This run uses the IHP SG13G2 PDK with a modified .lib file. The gates' delay, capacitance and power values were changed, so the results differ from those of the original IHP SG13G2. The other PDK files (.lef, .gds, wire RC) are unchanged.

### src/rtl/bep_readout_controller_pkg.sv
// Shared constants, state encoding and status-byte helpers for the BEP readout controller.
package bep_pkg;

  localparam int NUM_BYTES = 10;
  localparam int OVR_WIDTH = 4;

  localparam logic [3:0] IDX_ROOM_LO = 4'd0;
  localparam logic [3:0] IDX_ROOM_HI = 4'd1;
  localparam logic [3:0] IDX_SET_LO  = 4'd2;
  localparam logic [3:0] IDX_SET_HI  = 4'd3;
  localparam logic [3:0] IDX_ID_0    = 4'd4;
  localparam logic [3:0] IDX_ID_1    = 4'd5;
  localparam logic [3:0] IDX_ID_2    = 4'd6;
  localparam logic [3:0] IDX_ID_3    = 4'd7;
  localparam logic [3:0] IDX_STATE   = 4'd8;
  localparam logic [3:0] IDX_STATUS  = 4'(NUM_BYTES - 1);

  localparam int STAT_STICKY_BIT = 0;
  localparam int STAT_OVR_LSB    = 4;

  typedef enum logic [1:0] {
    ST_IDLE    = 2'd0,
    ST_READY   = 2'd1,
    ST_READING = 2'd2
  } rd_state_e;

  function automatic logic [7:0] make_status(input logic [OVR_WIDTH-1:0] ovr,
                                             input logic sticky);
    logic [7:0] s;
    s = 8'h00;
    s[STAT_OVR_LSB +: OVR_WIDTH] = ovr;
    s[STAT_STICKY_BIT] = sticky;
    return s;
  endfunction

  // Counter holds at all-ones instead of wrapping.
  function automatic logic [OVR_WIDTH-1:0] ovr_sat_inc(input logic [OVR_WIDTH-1:0] v);
    logic [OVR_WIDTH-1:0] r;
    if (&v) begin
      r = v;
    end else begin
      r = v + OVR_WIDTH'(1);
    end
    return r;
  endfunction

endpackage

### src/rtl/bep_readout_controller_if.sv
// Bundle of decoder-side and host-side signals of the readout controller.
interface bep_readout_controller_if;

  logic        frame_valid;
  logic [15:0] room_temp;
  logic [15:0] set_temp;
  logic [31:0] thermostat_id;
  logic [7:0]  state;
  logic        rx_enable;
  logic        read_start;
  logic        byte_ack;
  logic        read_abort;
  logic        data_ready;
  logic        data_valid;
  logic [3:0]  byte_index;
  logic [7:0]  data_out;

  modport master (
    output frame_valid, room_temp, set_temp, thermostat_id, state,
    output read_start, byte_ack, read_abort,
    input  rx_enable, data_ready, data_valid, byte_index, data_out
  );

  modport slave (
    input  frame_valid, room_temp, set_temp, thermostat_id, state,
    input  read_start, byte_ack, read_abort,
    output rx_enable, data_ready, data_valid, byte_index, data_out
  );

endinterface

### src/rtl/bep_readout_controller_snapshot_mux.sv
// Frame snapshot plus status byte frozen at read start; selects one byte by index.
module bep_snapshot_mux
  import bep_pkg::*;
(
  input  logic        clock,
  input  logic        reset,
  input  logic        load_snap_i,
  input  logic [71:0] snap_i,
  input  logic        load_status_i,
  input  logic [7:0]  status_i,
  input  logic [3:0]  index_i,
  output logic [7:0]  byte_o
);

  logic [71:0] snap_q;
  logic [7:0]  status_q;

  // Snapshot and frozen status registers.
  always_ff @(posedge clock) begin
    if (reset) begin
      snap_q   <= 72'd0;
      status_q <= 8'h00;
    end else begin
      if (load_snap_i) begin
        snap_q <= snap_i;
      end
      if (load_status_i) begin
        status_q <= status_i;
      end
    end
  end

  // Little-endian byte selection; out-of-range indices read as zero.
  always_comb begin
    byte_o = 8'h00;
    case (index_i)
      IDX_ROOM_LO: byte_o = snap_q[7:0];
      IDX_ROOM_HI: byte_o = snap_q[15:8];
      IDX_SET_LO:  byte_o = snap_q[23:16];
      IDX_SET_HI:  byte_o = snap_q[31:24];
      IDX_ID_0:    byte_o = snap_q[39:32];
      IDX_ID_1:    byte_o = snap_q[47:40];
      IDX_ID_2:    byte_o = snap_q[55:48];
      IDX_ID_3:    byte_o = snap_q[63:56];
      IDX_STATE:   byte_o = snap_q[71:64];
      IDX_STATUS:  byte_o = status_q;
      default:     byte_o = 8'h00;
    endcase
  end

endmodule

### src/rtl/bep_readout_controller.sv
// Host readout sequencer for decoded BEP frames: capture, overrun counting and
// byte-wise presentation over a ready/ack handshake.
module bep_readout_controller
  import bep_pkg::*;
(
  input  logic clock,
  input  logic reset,
  bep_readout_controller_if.slave bus
);

  rd_state_e            state_q, state_d;
  logic                 valid_q;
  logic                 capture_s, last_ack_s;
  logic                 load_snap_s, freeze_s, end_read_s;
  logic [OVR_WIDTH-1:0] ovr_q, ovr_d;
  logic                 sticky_q, sticky_d;
  logic                 data_ready_q, data_ready_d;
  logic                 data_valid_q, data_valid_d;
  logic                 rx_enable_q, rx_enable_d;
  logic [3:0]           idx_q, idx_d;
  logic [7:0]           data_out_q, data_out_d;
  logic [7:0]           mux_byte_s;

  assign capture_s  = bus.frame_valid & ~valid_q;
  assign last_ack_s = bus.byte_ack & (idx_q == IDX_STATUS);

  // State register.
  always_ff @(posedge clock) begin
    if (reset) begin
      state_q <= ST_IDLE;
    end else begin
      state_q <= state_d;
    end
  end

  // Next-state logic; abort has priority over ack.
  always_comb begin
    state_d = state_q;
    case (state_q)
      ST_IDLE: begin
        if (capture_s) begin
          state_d = ST_READY;
        end else begin
          state_d = ST_IDLE;
        end
      end
      ST_READY: begin
        if (bus.read_start) begin
          state_d = ST_READING;
        end else begin
          state_d = ST_READY;
        end
      end
      ST_READING: begin
        if (bus.read_abort) begin
          state_d = ST_READY;
        end else if (last_ack_s) begin
          state_d = ST_IDLE;
        end else begin
          state_d = ST_READING;
        end
      end
      default: state_d = ST_IDLE;
    endcase
  end

  // Output/datapath next values derived from current state and strobes.
  always_comb begin
    load_snap_s = 1'b0;
    freeze_s    = 1'b0;
    end_read_s  = 1'b0;
    idx_d       = 4'd0;
    case (state_q)
      ST_IDLE: begin
        load_snap_s = capture_s;
      end
      ST_READY: begin
        // A frame arriving with read_start is dropped so the read sees a stable snapshot.
        load_snap_s = capture_s & ~bus.read_start;
        freeze_s    = bus.read_start;
      end
      ST_READING: begin
        end_read_s = ~bus.read_abort & last_ack_s;
        if (bus.read_abort | last_ack_s) begin
          idx_d = 4'd0;
        end else if (bus.byte_ack) begin
          idx_d = idx_q + 4'd1;
        end else begin
          idx_d = idx_q;
        end
      end
      default: begin
        load_snap_s = 1'b0;
      end
    endcase

    if (end_read_s) begin
      ovr_d    = '0;
      sticky_d = 1'b0;
    end else if (capture_s && (state_q != ST_IDLE)) begin
      ovr_d    = ovr_sat_inc(ovr_q);
      sticky_d = 1'b1;
    end else begin
      ovr_d    = ovr_q;
      sticky_d = sticky_q;
    end

    data_ready_d = (state_d != ST_IDLE);
    data_valid_d = (state_d == ST_READING);
    rx_enable_d  = ~data_valid_d;
    if (data_valid_d) begin
      data_out_d = mux_byte_s;
    end else begin
      data_out_d = 8'h00;
    end
  end

  // Registered outputs, edge detector and overrun counters.
  always_ff @(posedge clock) begin
    if (reset) begin
      valid_q      <= 1'b0;
      ovr_q        <= '0;
      sticky_q     <= 1'b0;
      data_ready_q <= 1'b0;
      data_valid_q <= 1'b0;
      rx_enable_q  <= 1'b1;
      idx_q        <= 4'd0;
      data_out_q   <= 8'h00;
    end else begin
      valid_q      <= bus.frame_valid;
      ovr_q        <= ovr_d;
      sticky_q     <= sticky_d;
      data_ready_q <= data_ready_d;
      data_valid_q <= data_valid_d;
      rx_enable_q  <= rx_enable_d;
      idx_q        <= idx_d;
      data_out_q   <= data_out_d;
    end
  end

  // Status is sampled before this cycle's increment, so a frame dropped at read start shows up next read.
  bep_snapshot_mux u_snapshot_mux (
    .clock         (clock),
    .reset         (reset),
    .load_snap_i   (load_snap_s),
    .snap_i        ({bus.state, bus.thermostat_id, bus.set_temp, bus.room_temp}),
    .load_status_i (freeze_s),
    .status_i      (make_status(ovr_q, sticky_q)),
    .index_i       (idx_d),
    .byte_o        (mux_byte_s)
  );

  assign bus.data_ready = data_ready_q;
  assign bus.data_valid = data_valid_q;
  assign bus.rx_enable  = rx_enable_q;
  assign bus.byte_index = idx_q;
  assign bus.data_out   = data_out_q;

endmodule

### src/flat_wrapper.sv
// flat-port wrapper written by rule: the top's interface ports become plain ports
module bep_readout_controller_flat import bep_pkg::*;
  (clock, reset, bus_frame_valid, bus_room_temp, bus_set_temp, bus_thermostat_id, bus_state, bus_read_start, bus_byte_ack, bus_read_abort, bus_rx_enable, bus_data_ready, bus_data_valid, bus_byte_index, bus_data_out);
  bep_readout_controller_if bus_i ();
  input  logic clock;
  input  logic reset;
  input wire logic [$bits(bus_i.frame_valid)-1:0] bus_frame_valid;
  input wire logic [$bits(bus_i.room_temp)-1:0] bus_room_temp;
  input wire logic [$bits(bus_i.set_temp)-1:0] bus_set_temp;
  input wire logic [$bits(bus_i.thermostat_id)-1:0] bus_thermostat_id;
  input wire logic [$bits(bus_i.state)-1:0] bus_state;
  input wire logic [$bits(bus_i.read_start)-1:0] bus_read_start;
  input wire logic [$bits(bus_i.byte_ack)-1:0] bus_byte_ack;
  input wire logic [$bits(bus_i.read_abort)-1:0] bus_read_abort;
  output wire logic [$bits(bus_i.rx_enable)-1:0] bus_rx_enable;
  output wire logic [$bits(bus_i.data_ready)-1:0] bus_data_ready;
  output wire logic [$bits(bus_i.data_valid)-1:0] bus_data_valid;
  output wire logic [$bits(bus_i.byte_index)-1:0] bus_byte_index;
  output wire logic [$bits(bus_i.data_out)-1:0] bus_data_out;
  assign bus_i.frame_valid = bus_frame_valid;
  assign bus_i.room_temp = bus_room_temp;
  assign bus_i.set_temp = bus_set_temp;
  assign bus_i.thermostat_id = bus_thermostat_id;
  assign bus_i.state = bus_state;
  assign bus_i.read_start = bus_read_start;
  assign bus_i.byte_ack = bus_byte_ack;
  assign bus_i.read_abort = bus_read_abort;
  assign bus_rx_enable = bus_i.rx_enable;
  assign bus_data_ready = bus_i.data_ready;
  assign bus_data_valid = bus_i.data_valid;
  assign bus_byte_index = bus_i.byte_index;
  assign bus_data_out = bus_i.data_out;
  bep_readout_controller u_core (.clock(clock), .reset(reset), .bus(bus_i));
endmodule
### config.mk
export PLATFORM = ihp-sg13g2
export DESIGN_NAME = bep_readout_controller_flat
export DESIGN_NICKNAME = d
export VERILOG_FILES = /design/src/rtl/bep_readout_controller_pkg.sv /design/src/rtl/bep_readout_controller_if.sv /design/src/rtl/bep_readout_controller_snapshot_mux.sv /design/src/rtl/bep_readout_controller.sv /design/src/flat_wrapper.sv
export SDC_FILE = /design/constraint.sdc
export NUM_CORES = 1
export LEC_CHECK = 0
export BUFFER_PORTS_ARGS = -buffer_cell sg13g2_buf_2
export CAP_MARGIN = 20
export CORE_MARGIN = 20
export CORE_UTILIZATION = 30
export CTS_CLUSTER_SIZE = 7
export DETAILED_ROUTE_END_ITERATION = 7
export LIB_FILES = /design/modified/sg13g2_stdcell_typ_1p20V_25C.lib
export PLACE_DENSITY = 0.61
export SLEW_MARGIN = 40
export SYNTH_ARGS = -nofsm -noshare
export SYNTH_HDL_FRONTEND = slang
export SYNTH_SLANG_ARGS = --single-unit
export TNS_END_PERCENT = 20
### constraint.sdc
create_clock -name clock -period 1.94 [get_ports clock]
set_input_delay 0.291 -clock clock [delete_from_list [all_inputs] [get_ports clock]]
set_output_delay 0.291 -clock clock [all_outputs]
set_load 0.1 [all_outputs]
### ihp-sg13g2_excerpts/config.mk
# Some lines of ihp-sg13g2/config.mk
# The design's config.mk overrides what is set with ?=.
export DONT_USE_CELLS += \
sg13g2_lgcp_1 \
sg13g2_sighold \
sg13g2_slgcp_1 \
sg13g2_dfrbp_2
export CORE_MARGIN ?= 17.5
export PLACE_DENSITY ?= 0.65
export MIN_ROUTING_LAYER    ?= Metal2
export MAX_ROUTING_LAYER    ?= Metal5
### ihp-sg13g2_excerpts/tech.lef
# Some lines of ihp-sg13g2/lef/sg13g2_tech.lef
LAYER Metal2
  TYPE ROUTING ;
  DIRECTION VERTICAL ;
  PITCH 0.48 ;
  WIDTH 0.20 ;
END Metal2
LAYER Metal3
  TYPE ROUTING ;
  DIRECTION HORIZONTAL ;
  PITCH 0.42 ;
  WIDTH 0.20 ;
END Metal3
LAYER Metal4
  TYPE ROUTING ;
  DIRECTION VERTICAL ;
  PITCH 0.48 ;
  WIDTH 0.20 ;
END Metal4
LAYER Metal5
  TYPE ROUTING ;
  DIRECTION HORIZONTAL ;
  PITCH 0.42 ;
  WIDTH 0.20 ;
END Metal5
# Some lines of ihp-sg13g2/lef/sg13g2_stdcell.lef
SITE CoreSite
  CLASS CORE ;
  SIZE 0.48 BY 3.78 ;
END CoreSite
### ihp-sg13g2_excerpts/setRC.tcl
# Some lines of ihp-sg13g2/setRC.tcl
# Resistance in kohm and capacitance in pF, per um of wire. Final timing uses extracted values instead.
set_layer_rc -layer Metal2 -resistance 2.53519E-03 -capacitance 1.69121E-04
set_layer_rc -layer Metal3 -resistance 1.54329E-03 -capacitance 1.82832E-04
set_layer_rc -layer Metal4 -resistance 6.31424E-04 -capacitance 1.66454E-04
set_layer_rc -layer Metal5 -resistance 6.84051E-04 -capacitance 8.57431E-05
set_wire_rc -signal -resistance 2.07259E-03 -capacitance 1.73072E-04
set_wire_rc -clock -resistance 2.48603E-03 -capacitance 1.44812E-04
### ihp-sg13g2_excerpts/modified/cells.lib
/* modified .lib: these are not the original PDK's values */
/* An excerpt, not the whole library; the values are the modified ones that the flow read. Cells:
   for some kinds of gate, the type with the most total area after synthesis of the first run. Some
   cells of the worst setup path after layout of the first run are included. Delay tables are given
   for some arcs of that path, cut to the rows and columns near its slews and loads. The other
   tables are samples, cut to their first index points. Other cells, attributes and tables are
   omitted. */
/* /design/modified/sg13g2_stdcell_typ_1p20V_25C.lib (modified) */
library (sg13g2_stdcell_typ_1p20V_25C) {
  delay_model : table_lookup;
  capacitive_load_unit (1,pf);
  leakage_power_unit : "1pW";
  time_unit : "1ns";
  voltage_unit : "1V";
  nom_voltage : 1.2;
  power_lut_template (POWER_7x7ds1) {
    variable_1 : input_transition_time;
    variable_2 : total_output_net_capacitance;
  }
  lu_table_template (TIMING_DELAY_7x7ds1) {
    variable_1 : input_net_transition;
    variable_2 : total_output_net_capacitance;
  }
  power_lut_template (passive_POWER_7x1ds1) {
    variable_1 : input_transition_time;
  }
  cell (sg13g2_a21oi_1) {
    area : 9.072;
    cell_leakage_power : 93.8711;
    pin (Y) {
      direction : "output";
      function : "!((A1*A2)+B1)";
      max_capacitance : 0.3;
      timing () {
        related_pin : "A2";
        timing_sense : negative_unate;
        timing_type : combinational;
        cell_fall (TIMING_DELAY_7x7ds1) {
          index_1 ("0.174, 0.3294");
          index_2 ("0.001, 0.0234");
          values ( \
            "0.125295, 0.284855", \
            "0.161367, 0.357922" \
          );
        }
      }
      internal_power () {
        related_pin : "B1";
        rise_power (POWER_7x7ds1) {
          index_1 ("0.0186, 0.0966");
          index_2 ("0.001, 0.0234");
          values ( \
            "0.00176382, 0.00211574", \
            "0.00171707, 0.00192001" \
          );
        }
      }
    }
    pin (A1) {
      direction : "input";
      capacitance : 0.00310434;
    }
    pin (A2) {
      direction : "input";
      capacitance : 0.00314097;
    }
    pin (B1) {
      direction : "input";
      capacitance : 0.00296464;
    }
  }
  cell (sg13g2_and2_1) {
    area : 9.072;
    cell_leakage_power : 129.353;
    pin (X) {
      direction : "output";
      function : "(A*B)";
      max_capacitance : 0.3;
      timing () {
        related_pin : "A";
        timing_sense : positive_unate;
        timing_type : combinational;
        cell_rise (TIMING_DELAY_7x7ds1) {
          index_1 ("0.0186, 0.0966, 0.174");
          index_2 ("0.001, 0.0234");
          values ( \
            "0.0769051, 0.156695", \
            "0.114245, 0.195164", \
            "0.138749, 0.220626" \
          );
        }
      }
    }
    pin (A) {
      direction : "input";
      capacitance : 0.00272054;
    }
    pin (B) {
      direction : "input";
      capacitance : 0.00271365;
    }
  }
  cell (sg13g2_buf_1) {
    area : 7.2576;
    cell_leakage_power : 79.4282;
    pin (X) {
      direction : "output";
      function : "A";
      max_capacitance : 0.3;
    }
    pin (A) {
      direction : "input";
      capacitance : 0.00289714;
    }
  }
  cell (sg13g2_buf_2) {
    area : 9.072;
    pin (X) {
      direction : "output";
      function : "A";
      max_capacitance : 0.6;
      timing () {
        related_pin : "A";
        timing_sense : positive_unate;
        timing_type : combinational;
        cell_rise (TIMING_DELAY_7x7ds1) {
          index_1 ("0.0186, 0.0966, 0.174, 0.3294");
          index_2 ("0.001, 0.0468");
          values ( \
            "0.0650392, 0.146394", \
            "0.10847, 0.191079", \
            "0.13657, 0.220898", \
            "0.177239, 0.266472" \
          );
        }
      }
    }
    pin (A) {
      direction : "input";
      capacitance : 0.00335265;
    }
  }
  cell (sg13g2_dfrbpq_1) {
    area : 48.9888;
    cell_leakage_power : 490.095;
    pin (Q) {
      direction : "output";
      function : "IQ";
      max_capacitance : 0.3;
    }
    pin (CLK) {
      direction : "input";
      capacitance : 0.00254811;
      internal_power () {
        rise_power (passive_POWER_7x1ds1) {
          index_1 ("0.0186, 0.0966, 0.174");
          values ( \
            "0.00950025, 0.00916803, 0.00919073" \
          );
        }
      }
    }
    pin (D) {
      direction : "input";
      capacitance : 0.00130605;
    }
    pin (RESET_B) {
      direction : "input";
      capacitance : 0.00467973;
    }
    ff (IQ,IQN) {
      clear : "RESET_B'";
      clocked_on : "CLK";
      next_state : "D";
    }
  }
  cell (sg13g2_dfrbpq_2) {
    area : 50.8032;
    pin (Q) {
      direction : "output";
      function : "IQ";
      max_capacitance : 0.6;
      timing () {
        related_pin : "CLK";
        timing_sense : non_unate;
        timing_type : rising_edge;
        cell_rise (TIMING_DELAY_7x7ds1) {
          index_1 ("0.0186, 0.0966");
          index_2 ("0.001, 0.0468");
          values ( \
            "0.328259, 0.46892", \
            "0.401855, 0.542499" \
          );
        }
      }
    }
    pin (CLK) {
      direction : "input";
      capacitance : 0.00255674;
    }
    pin (D) {
      direction : "input";
      capacitance : 0.00130942;
    }
    pin (RESET_B) {
      direction : "input";
      capacitance : 0.00472026;
    }
    ff (IQ,IQN) {
      clear : "RESET_B'";
      clocked_on : "CLK";
      next_state : "D";
    }
  }
  cell (sg13g2_inv_1) {
    area : 5.4432;
    cell_leakage_power : 32.7617;
    pin (Y) {
      direction : "output";
      function : "!(A)";
      max_capacitance : 0.3;
      timing () {
        related_pin : "A";
        timing_sense : negative_unate;
        timing_type : combinational;
        cell_rise (TIMING_DELAY_7x7ds1) {
          index_1 ("0.0186, 0.0966, 0.174");
          index_2 ("0.001, 0.0234");
          values ( \
            "0.0329035, 0.135835", \
            "0.0637334, 0.203806", \
            "0.0791349, 0.257648" \
          );
        }
      }
    }
    pin (A) {
      direction : "input";
      capacitance : 0.00358431;
    }
  }
  cell (sg13g2_mux2_1) {
    area : 18.144;
    cell_leakage_power : 150.267;
    pin (X) {
      direction : "output";
      function : "(!S*A0)+(S*A1)";
      max_capacitance : 0.3;
      timing () {
        related_pin : "A0";
        timing_sense : positive_unate;
        timing_type : combinational;
        cell_rise (TIMING_DELAY_7x7ds1) {
          index_1 ("0.0186, 0.0966");
          index_2 ("0.001, 0.0234, 0.039");
          values ( \
            "0.0832059, 0.157582, 0.204333", \
            "0.120608, 0.195335, 0.242187" \
          );
        }
      }
    }
    pin (A0) {
      direction : "input";
      capacitance : 0.00322544;
    }
    pin (A1) {
      direction : "input";
      capacitance : 0.00334615;
    }
    pin (S) {
      direction : "input";
      capacitance : 0.00585836;
    }
  }
  cell (sg13g2_nand2_1) {
    area : 7.2576;
    cell_leakage_power : 65.8089;
    pin (Y) {
      direction : "output";
      function : "!(A*B)";
      max_capacitance : 0.3;
      internal_power () {
        related_pin : "B";
        rise_power (POWER_7x7ds1) {
          index_1 ("0.0186, 0.0966, 0.174");
          index_2 ("0.001, 0.0234, 0.039");
          values ( \
            "0.00178388, 0.0019188, 0.00189623", \
            "0.00164437, 0.00179431, 0.00179907", \
            "0.00175076, 0.00173792, 0.00177185" \
          );
        }
      }
    }
    pin (A) {
      direction : "input";
      capacitance : 0.00386715;
    }
    pin (B) {
      direction : "input";
      capacitance : 0.00399068;
    }
  }
  cell (sg13g2_nand4_1) {
    area : 10.8864;
    pin (Y) {
      direction : "output";
      function : "!(A*B*C*D)";
      max_capacitance : 0.3;
      timing () {
        related_pin : "A";
        timing_sense : negative_unate;
        timing_type : combinational;
        cell_fall (TIMING_DELAY_7x7ds1) {
          index_1 ("0.0186, 0.0966");
          index_2 ("0.001, 0.0234, 0.039");
          values ( \
            "0.0811419, 0.335418, 0.509375", \
            "0.118263, 0.382691, 0.5573" \
          );
        }
      }
    }
    pin (A) {
      direction : "input";
      capacitance : 0.00384718;
    }
    pin (B) {
      direction : "input";
      capacitance : 0.00403386;
    }
    pin (C) {
      direction : "input";
      capacitance : 0.00405895;
    }
    pin (D) {
      direction : "input";
      capacitance : 0.00401912;
    }
  }
  cell (sg13g2_nor2b_1) {
    area : 9.072;
    cell_leakage_power : 89.878;
    pin (Y) {
      direction : "output";
      function : "!(A+!B_N)";
      max_capacitance : 0.3;
    }
    pin (A) {
      direction : "input";
      capacitance : 0.00301118;
    }
    pin (B_N) {
      direction : "input";
      capacitance : 0.00233391;
    }
  }
  cell (sg13g2_nor3_2) {
    area : 16.3296;
    pin (Y) {
      direction : "output";
      function : "!(A+B+C)";
      max_capacitance : 0.6;
      timing () {
        related_pin : "B";
        timing_sense : negative_unate;
        timing_type : combinational;
        cell_rise (TIMING_DELAY_7x7ds1) {
          index_1 ("0.0186, 0.0966, 0.174");
          index_2 ("0.001, 0.0468, 0.078");
          values ( \
            "0.125513, 0.522626, 0.788891", \
            "0.173133, 0.579067, 0.846383", \
            "0.201382, 0.629869, 0.897696" \
          );
        }
      }
    }
    pin (A) {
      direction : "input";
      capacitance : 0.00593248;
    }
    pin (B) {
      direction : "input";
      capacitance : 0.00592435;
    }
    pin (C) {
      direction : "input";
      capacitance : 0.00573901;
    }
  }
  cell (sg13g2_o21ai_1) {
    area : 9.072;
    cell_leakage_power : 83.5824;
    pin (Y) {
      direction : "output";
      function : "!((A1+A2)*B1)";
      max_capacitance : 0.3;
      timing () {
        related_pin : "A1";
        timing_sense : negative_unate;
        timing_type : combinational;
        cell_rise (TIMING_DELAY_7x7ds1) {
          index_1 ("0.0186, 0.0966, 0.174");
          index_2 ("0.001, 0.0234");
          values ( \
            "0.116973, 0.391347", \
            "0.16686, 0.448056", \
            "0.199297, 0.496589" \
          );
        }
      }
    }
    pin (A1) {
      direction : "input";
      capacitance : 0.00438302;
    }
    pin (A2) {
      direction : "input";
      capacitance : 0.00434278;
    }
    pin (B1) {
      direction : "input";
      capacitance : 0.00417252;
    }
  }
  cell (sg13g2_or2_1) {
    area : 9.072;
    cell_leakage_power : 82.7244;
    pin (X) {
      direction : "output";
      function : "(A+B)";
      max_capacitance : 0.3;
      timing () {
        related_pin : "A";
        timing_sense : positive_unate;
        timing_type : combinational;
        cell_rise (TIMING_DELAY_7x7ds1) {
          index_1 ("0.0186, 0.0966, 0.174");
          index_2 ("0.001, 0.0234, 0.039");
          values ( \
            "0.0980781, 0.212873, 0.288447", \
            "0.162743, 0.278449, 0.354114", \
            "0.204445, 0.321663, 0.397258" \
          );
        }
      }
    }
    pin (A) {
      direction : "input";
      capacitance : 0.00239469;
    }
    pin (B) {
      direction : "input";
      capacitance : 0.00222821;
    }
  }
  cell (sg13g2_tiehi) {
    area : 7.2576;
    cell_leakage_power : 45.8722;
    pin (L_HI) {
      direction : "output";
      function : "1";
    }
  }
  cell (sg13g2_xnor2_1) {
    area : 14.5152;
    cell_leakage_power : 177.238;
    pin (Y) {
      direction : "output";
      function : "!(A^B)";
      max_capacitance : 0.3;
      timing () {
        related_pin : "B";
        timing_sense : non_unate;
        timing_type : combinational;
        cell_fall (TIMING_DELAY_7x7ds1) {
          index_1 ("0.0186, 0.0966");
          index_2 ("0.001, 0.0234, 0.039");
          values ( \
            "0.0467256, 0.153493, 0.225208", \
            "0.0756343, 0.194395, 0.267066" \
          );
        }
      }
    }
    pin (A) {
      direction : "input";
      capacitance : 0.00590288;
    }
    pin (B) {
      direction : "input";
      capacitance : 0.00534273;
    }
  }
}
# results with the modified .lib
# Cells and area after synthesis of the first run, for the excerpt's cell types
# synth_cell_usage
cell_type	n	area_um2
dfrbpq_1	99	4849.9
nand2_1	164	1190.2
a21oi_1	98	889.1
buf_1	31	225.0
mux2_1	12	217.7
o21ai_1	16	145.2
and2_1	10	90.7
nor2b_1	10	90.7
or2_1	8	72.6
buf_2	6	54.4
nand4_1	5	54.4
inv_1	9	49.0
nor3_2	3	49.0
xnor2_1	2	29.0
tiehi	1	7.3
types not in the excerpt (20)	104	1211.4
all cells	578	9225.6

# Worst setup path after layout of the first run, arc by arc
# Extracted parasitics: loads include the wires, and delays are computed at the effective capacitance, not at the whole load.
# layout_path_start
kind	reg2reg
launch_clk_at_ns	0.3969
# layout_arcs
cell_type	arc	edges	input_wire_delay_ns	input_transition_ns	load_cap_pF	arc_delay_ns
dfrbpq_2	CLK to Q	rise to rise	0.0000	0.0385	0.0403	0.4673
buf_2	A to X	rise to rise	0.0005	0.1794	0.0128	0.1597
xnor2_1	B to Y	rise to fall	0.0001	0.0496	0.0124	0.1147
nor3_2	B to Y	fall to rise	0.0001	0.1030	0.0078	0.2358
buf_2	A to X	rise to rise	0.0001	0.1746	0.0308	0.1910
buf_2	A to X	rise to rise	0.0009	0.0874	0.0120	0.1232
nand4_1	A to Y	rise to fall	0.0002	0.0436	0.0081	0.1744
a221oi_1	B2 to Y	fall to rise	0.0001	0.1778	0.0103	0.3348
a21oi_1	A2 to Y	rise to fall	0.0002	0.2712	0.0020	0.1564
# layout_capture
arrival_ns	2.3563
required_ns	2.0777
path_slack_ns	-0.2786

# results with the modified .lib
==> results of run 1 <==
[cell usage in the layout, fill, tap and decap left out, types with 10 or more instances in the layout]
master / netlist / layout
nand2_1: 164 / 152
buf_1: 31 / 127
buf_2: 6 / 123
tiehi: 1 / 99
dfrbpq_1: 99 / 93
a21oi_1: 98 / 88
buf_8: 1 / 18
o21ai_1: 16 / 16
a22oi_1: 16 / 16
buf_16: 1 / 16
nand2_2: 2 / 14
nand3_1: 13 / 13
buf_4: 4 / 13
a21oi_2: 0 / 10
nor2_1: 12 / 10
mux2_1: 12 / 10
[stage by stage]
stage	std cells	power (mW)
after floorplan	676	2.72
after global placement	860	2.89
after CTS	922	4.85
after global routing	930	5.00
after detailed placement	860	2.90
final	930	4.84
[power by group through the flow]
| stage | registers (mW) | clock network, mW | logic [mW] |
|---|---|---|---|
| after global routing | 2.53 | 2.04 | 0.437 |
| after floorplan | 2.55 | 0 | 0.172 |
| after detailed placement | 2.55 | 0 | 0.351 |
| final | 2.52 | 1.93 | 0.394 |
| after global placement | 2.55 | 0 | 0.347 |
| after CTS | 2.52 | 1.97 | 0.359 |
[cell families after synthesis]
group	after synthesis
AND/OR/NAND/NOR	264
AO/OA/AOI/OAI	147
flip-flops	99
buffers and inverters	52
multiplexers	12
XOR/XNOR	3
other	1
[repair_timing]
action / 4_1_cts / 5_1_grt
setup buffers: 32 / 8
pin swaps: 24 / 16
setup endpoints to repair: 79 / 88
resized for setup: 30 / 41
[state kept, by name (all words and copies together) (netlist names)]
name / count
u_core.ovr_q: 4
u_core.state_q: 2
u_core.bus.data_ready: 1
u_core.valid_q: 1
u_core.sticky_q: 1
u_core.bus.data_out: 8
u_core.bus.rx_enable: 1
u_core.u_snapshot_mux.snap_q: 72
u_core.bus.byte_index: 4
u_core.u_snapshot_mux.status_q: 5
[layer usage]
| metal | routed length (um) | share of wire [%] | vias to the layer above | track usage, % |
|---|---|---|---|---|
| Metal1 | - | - | 2643 | - |
| Metal2 | 12200 | 54 | 2078 | 16.5 |
| Metal3 | 9690 | 43 | 92 | 10.4 |
| Metal4 | 719 | 3.2 | 0 | 0.278 |
| Metal5 | 0 | 0 | - | 0 |
[layout make-up]
class                           instances  share of cell area, %
Sequential cell                        99                   37.2
Timing Repair Buffer                  267                   19.4
Clock buffer                           30                   6.46
Multi-Input combinational cell        426                   31.0
Tie cell                               99                   5.50
Inverter                                9                  0.375
[worst max-delay path by stage]
stage / startpoint / endpoint / slack (ns) / depth (start not counted)
floorplan: u_core.bus.byte_index[3] / u_core.bus.data_out[4] / -0.56 / 8
global placement: u_core.bus.byte_index[2] / u_core.bus.data_out[7] / -0.31 / 9
detailed placement: u_core.bus.byte_index[1] / u_core.bus.data_out[7] / -0.32 / 9
CTS: u_core.bus.byte_index[0] / u_core.bus.data_out[7] / -0.19 / 8
global route: u_core.bus.byte_index[0] / u_core.bus.data_out[6] / -0.38 / 7
finish: u_core.bus.byte_index[0] / u_core.bus.data_out[5] / -0.28 / 8
[critical path, cell delays in order (launching register included)]
cell and delay (ns):
dfrbpq_2 0.47, buf_2 0.16, xnor2_1 0.11, nor3_2 0.24, buf_2 0.19, buf_2 0.12, nand4_1 0.17, a221oi_1 0.33
a21oi_1 0.16
==> impl_metrics.env, run 1 <==
export IMPL_synth_most_common_cell="nand2_1"
export IMPL_synth_simple_gate_area_share_pct=24.0
export IMPL_cts_tree="done"
export IMPL_drc=0
export IMPL_p_sw_uw=940
export IMPL_maxSlewHeadroom_pct=88.8
export IMPL_die_h_um=215
export IMPL_cts_buffer_depth=2
export IMPL_antenna_found_initial=0
export IMPL_coreArea_um2=29800
export IMPL_num_rows=45
export IMPL_synth_ff_latch_count=99
export IMPL_irDropWorstVdd_v=0.0146
export IMPL_grt_pass1_vias=5114
export IMPL_synth_comb_area_leader="simple AND/OR/NAND/NOR gates"
export IMPL_clock_fmax_mhz=451
export IMPL_period_share_pct=114
export IMPL_post_route_util_pct=43.8
export IMPL_cp_start_kind="flop"
export IMPL_avgSynthCellArea_um2=16.0
export IMPL_finalSetupViolations=8
export IMPL_ys_warn_count=1
export IMPL_synth_commonest_cells="164 x nand2_1, 99 x dfrbpq_1, 98 x a21oi_1"
export IMPL_clk_pin_slew_ns=0.04
export IMPL_rsz0062_at_grt="true"
export IMPL_grt_pass1_wl_um=34100
export IMPL_worstSkewPairLatency_ns=0.40
export IMPL_tightest_slew_ns=0.280
export IMPL_syn_inst=578
export IMPL_synthTopCellsByArea="dfrbpq_1 53%, nand2_1 13%, a21oi_1 9.6%, buf_1 2.4%, mux2_1 2.4%"
export IMPL_drv_fanout=1
export IMPL_ant_nets=0
export IMPL_vias=4813
export IMPL_netlist_area_leader_share_pct=52.6
export IMPL_synth_xor_area_share_pct=0.472
export IMPL_internal_power_mw=3.90
export IMPL_period_minus_slack_ns=2.22
export IMPL_grt_max_degree=17
export IMPL_critPathCaptureType="flop"
export IMPL_io_pins=93
export IMPL_fin_tns_setup_ns=-1.97
export IMPL_synth_area_um2=9230
export IMPL_layout_drive_gt1_share_pct=24.0
export IMPL_synth_mux_area_share_pct=2.36
export IMPL_min_from="bus_state[4]"
export IMPL_arrival_ns=2.36
export IMPL_fin_area_um2=13100
export IMPL_maxCapViolations=0
export IMPL_synth_area_leader_cell="dfrbpq_1"
export IMPL_synthToLayoutAreaGrowth_pct=41.5
export IMPL_drt_total_wl_um=22600
export IMPL_pre_cts_slack_ns=-0.315
export IMPL_min_delay_path_depth=3
export IMPL_placed_area_um2=11600
export IMPL_root_buffer="buf_8"
export IMPL_place_gp_congestion=0.517
export IMPL_pwr_share_seq_pct=52.0
export IMPL_layout_setup_ws_ns=-0.279
export IMPL_hp_class="in -> reg"
export IMPL_worstPathRequired_ns=2.08
export IMPL_min_to="u_core.u_snapshot_mux.snap_q[68]"
export IMPL_ctsHtreeMaxLevel=4
export IMPL_p_per_area_nw_per_um2=371
export IMPL_p_sw_share_pct=19.4
export IMPL_skew_ns=0.00427
export IMPL_cts_num_sinks=99
export IMPL_failed_checks="max-fanout violations, negative setup slack"
export IMPL_cts_buffers_inserted=17
export IMPL_seq_area_um2=4860
export IMPL_cts_hold_buf=0
export IMPL_well_tap_count=0
export IMPL_timing_rr_end="u_core.bus.data_out[5]"
export IMPL_multi_input_area_um2=4050
export IMPL_status="finished with violations"
export IMPL_drt_wirelength_per_cell_um=24.3
export IMPL_start_util_pct=31.0
export IMPL_p_leak_nw=879
export IMPL_globalRouteOverflowTotal=0
export IMPL_fp_dieW_um=215
export IMPL_fin_hold_ws_ns=0.149
export IMPL_hold_viol=0
export IMPL_crit_fanout=8
export IMPL_ys_types=35
export IMPL_track_usage_pct=6.63
export IMPL_rr_worst_depth=8
export IMPL_reg2reg_from="u_core.bus.byte_index[0]"
export IMPL_io_buffers=92
export IMPL_reg2reg_slack_ns=-0.28
export IMPL_ys_seq_area_share_pct=52.6
export IMPL_nets=997
export IMPL_crit_type="reg -> reg"
export IMPL_hpwlAfterDp_um=18200
export IMPL_via_per_inst=5.18
export IMPL_slew_violations=0
export IMPL_p_clk_share_pct=39.8
export IMPL_die_area_um2=46400
export IMPL_nFillCells=1882
export IMPL_synth_top_flop_cell="dfrbpq_1"
export IMPL_dr_pass1_iters=5
export IMPL_synth_compound_area_share_pct=15.6
export IMPL_antenna_cells=0
export IMPL_drtIter0Drc=244
export IMPL_combPwrFrac_pct=8.1
No activity file was read; power rests on OpenSTA's default activity.
==> inputs of run 2 (changes only) <==
--- a/config.mk
+++ b/config.mk
@@ -7,8 +7,10 @@
 export LEC_CHECK = 0
 export BUFFER_PORTS_ARGS = -buffer_cell sg13g2_buf_2
 export CAP_MARGIN = 20
+export CORE_ASPECT_RATIO = 0.7
 export CORE_MARGIN = 20
 export CORE_UTILIZATION = 30
+export CTS_BUF_LIST = sg13g2_buf_8
 export CTS_CLUSTER_SIZE = 7
 export DETAILED_ROUTE_END_ITERATION = 7
 export LIB_FILES = /design/modified/sg13g2_stdcell_typ_1p20V_25C.lib
# results with the modified .lib
==> impl_metrics.env, run 2 (synthesis results as in run 1) <==
export IMPL_status="finished with violations"
export IMPL_failed_checks="max-fanout violations, negative setup slack"
export IMPL_post_route_util_pct=41.6
export IMPL_nets=983
export IMPL_min_to="u_core.u_snapshot_mux.status_q[4]"
export IMPL_timing_rr_end="u_core.bus.data_out[2]"
export IMPL_grt_pass1_wl_um=34000
export IMPL_well_tap_count=0
export IMPL_largest_register="u_core.u_snapshot_mux.snap_q"
export IMPL_drc=0
export IMPL_cp_start_kind="flop"
export IMPL_min_from="reset"
export IMPL_synthToLayoutAreaGrowth_pct=35.5
export IMPL_slew_violations=0
export IMPL_maxCapViolations=0
export IMPL_root_buffer="buf_8"
export IMPL_ctsHtreeMaxLevel=4
export IMPL_drtIter0Drc=207
export IMPL_crit_type="reg -> reg"
export IMPL_fin_tns_setup_ns=-2.04
export IMPL_rsz0062_at_grt="true"
export IMPL_grt_pass1_vias=5191
export IMPL_fp_dieW_um=250
export IMPL_p_leak_nw=914
export IMPL_vias=4738
export IMPL_num_rows=38
export IMPL_rr_worst_depth=9
export IMPL_fin_area_um2=12500
export IMPL_io_buffers=92
export IMPL_antenna_cells=0
export IMPL_fin_cells=918
export IMPL_tightest_slew_ns=0.355
export IMPL_hold_viol=0
export IMPL_antenna_found_initial=0
export IMPL_reg2reg_slack_ns=-0.29
export IMPL_period_minus_slack_ns=2.23
export IMPL_period_share_pct=115
export IMPL_dr_pass1_iters=4
export IMPL_globalRouteOverflowTotal=0
export IMPL_clock_fmax_mhz=449
export IMPL_cts_buffer_depth=2
export IMPL_layout_common_cells="157 x nand2_1, 130 x buf_2, 99 x buf_1, 99 x tiehi, 94 x dfrbpq_1"
export IMPL_io_pins=93
export IMPL_cts_buffers_inserted=17
export IMPL_drt_wirelength_per_cell_um=25.0
export IMPL_arrival_ns=2.28
export IMPL_ant_nets=0
export IMPL_layout_drive_gt1_share_pct=23.6
export IMPL_worstPathRequired_ns=2.00
export IMPL_place_gp_congestion=0.530
export IMPL_dpl_cell_count=853
export IMPL_drv_fanout=1
export IMPL_hpwlAfterDp_um=18600
export IMPL_die_h_um=187
export IMPL_largest_reg_flops=72
export IMPL_grt_max_degree=17
export IMPL_fin_total_pwr_mw=4.08
export IMPL_via_per_inst=5.16
export IMPL_cts_hold_buf=0
export IMPL_placed_area_um2=11500
export IMPL_cts_num_sinks=99
export IMPL_maxSlewHeadroom_pct=85.9
export IMPL_coreArea_um2=30100
export IMPL_p_per_area_nw_per_um2=327
export IMPL_layout_setup_ws_ns=-0.289
export IMPL_die_area_um2=46600
export IMPL_pre_cts_slack_ns=-0.319
export IMPL_hp_class="in -> reg"
export IMPL_critPathCaptureType="flop"
export IMPL_worstSkewPairLatency_ns=0.31
export IMPL_min_delay_path_depth=2
export IMPL_finalSetupViolations=8
export IMPL_reg2reg_from="u_core.bus.byte_index[0]"
export IMPL_cts_tree="done"
export IMPL_start_util_pct=30.7
export IMPL_drt_total_wl_um=22900
export IMPL_clk_pin_slew_ns=0.04
export IMPL_irDropWorstVdd_v=0.00876
export IMPL_fin_hold_ws_ns=0.216
export IMPL_skew_ns=0.00817
export IMPL_crit_fanout=4
export IMPL_final_common_cell="nand2_1"
export IMPL_track_usage_pct=6.60
run 2: final cells by class:
| class | instances | area [um^2] |
|---|---|---|
| clock buffer | 17 | 401 |
| timing repair buffer | 253 | 2360 |
| clock inverter | 15 | 81.6 |
| inverter | 9 | 52.6 |
| fill | 1909 | 17600 |
| multi-input combinational | 426 | 4030 |
| tie | 99 | 719 |
| sequential | 99 | 4860 |
run 2: report_power, final:
group	total, mW	internal (mW)	switching (mW)
registers	2.52	2.47	0.0441
logic	0.377	0.152	0.224
clock network	1.19	0.626	0.565
run 2: worst max-delay path: stages, from the launching register on:
cell      delay [ns]
dfrbpq_2        0.38
buf_2           0.14
nand2_2         0.11
buf_1           0.13
nor4_2          0.33
or2_1           0.34
buf_2           0.17
nand2_1         0.09
a21o_1          0.18
a21oi_2         0.10
run 2: worst max-delay path by stage:
stage                             start                endpoint  cells after the start
4_1_cts        u_core.bus.byte_index[1]  u_core.bus.data_out[2]                      8
5_1_grt        u_core.bus.byte_index[0]  u_core.bus.data_out[3]                      9
3_3_place_gp   u_core.bus.byte_index[3]  u_core.bus.data_out[4]                      8
6_report       u_core.bus.byte_index[0]  u_core.bus.data_out[2]                      9
3_5_place_dp   u_core.bus.byte_index[3]  u_core.bus.data_out[5]                      8
2_1_floorplan  u_core.bus.byte_index[3]  u_core.bus.data_out[4]                      8
run 2: repair_timing:
item / 4_1_cts / 5_1_grt
setup buffers: 22 / 11
gates resized for setup: 27 / 25
pin swaps: 12 / 17
setup endpoints to repair: 80 / 85
endpoints found under the hold margin: 0 / 0
run 2: metal layers:
layer   vias to the layer above  routed length (um)  GRT usage [%]
Metal1                     2624                   -              -
Metal5                        -                   0              0
Metal3                       50               11400           12.0
Metal4                        0                 304              0
Metal2                     2064               11200           14.7
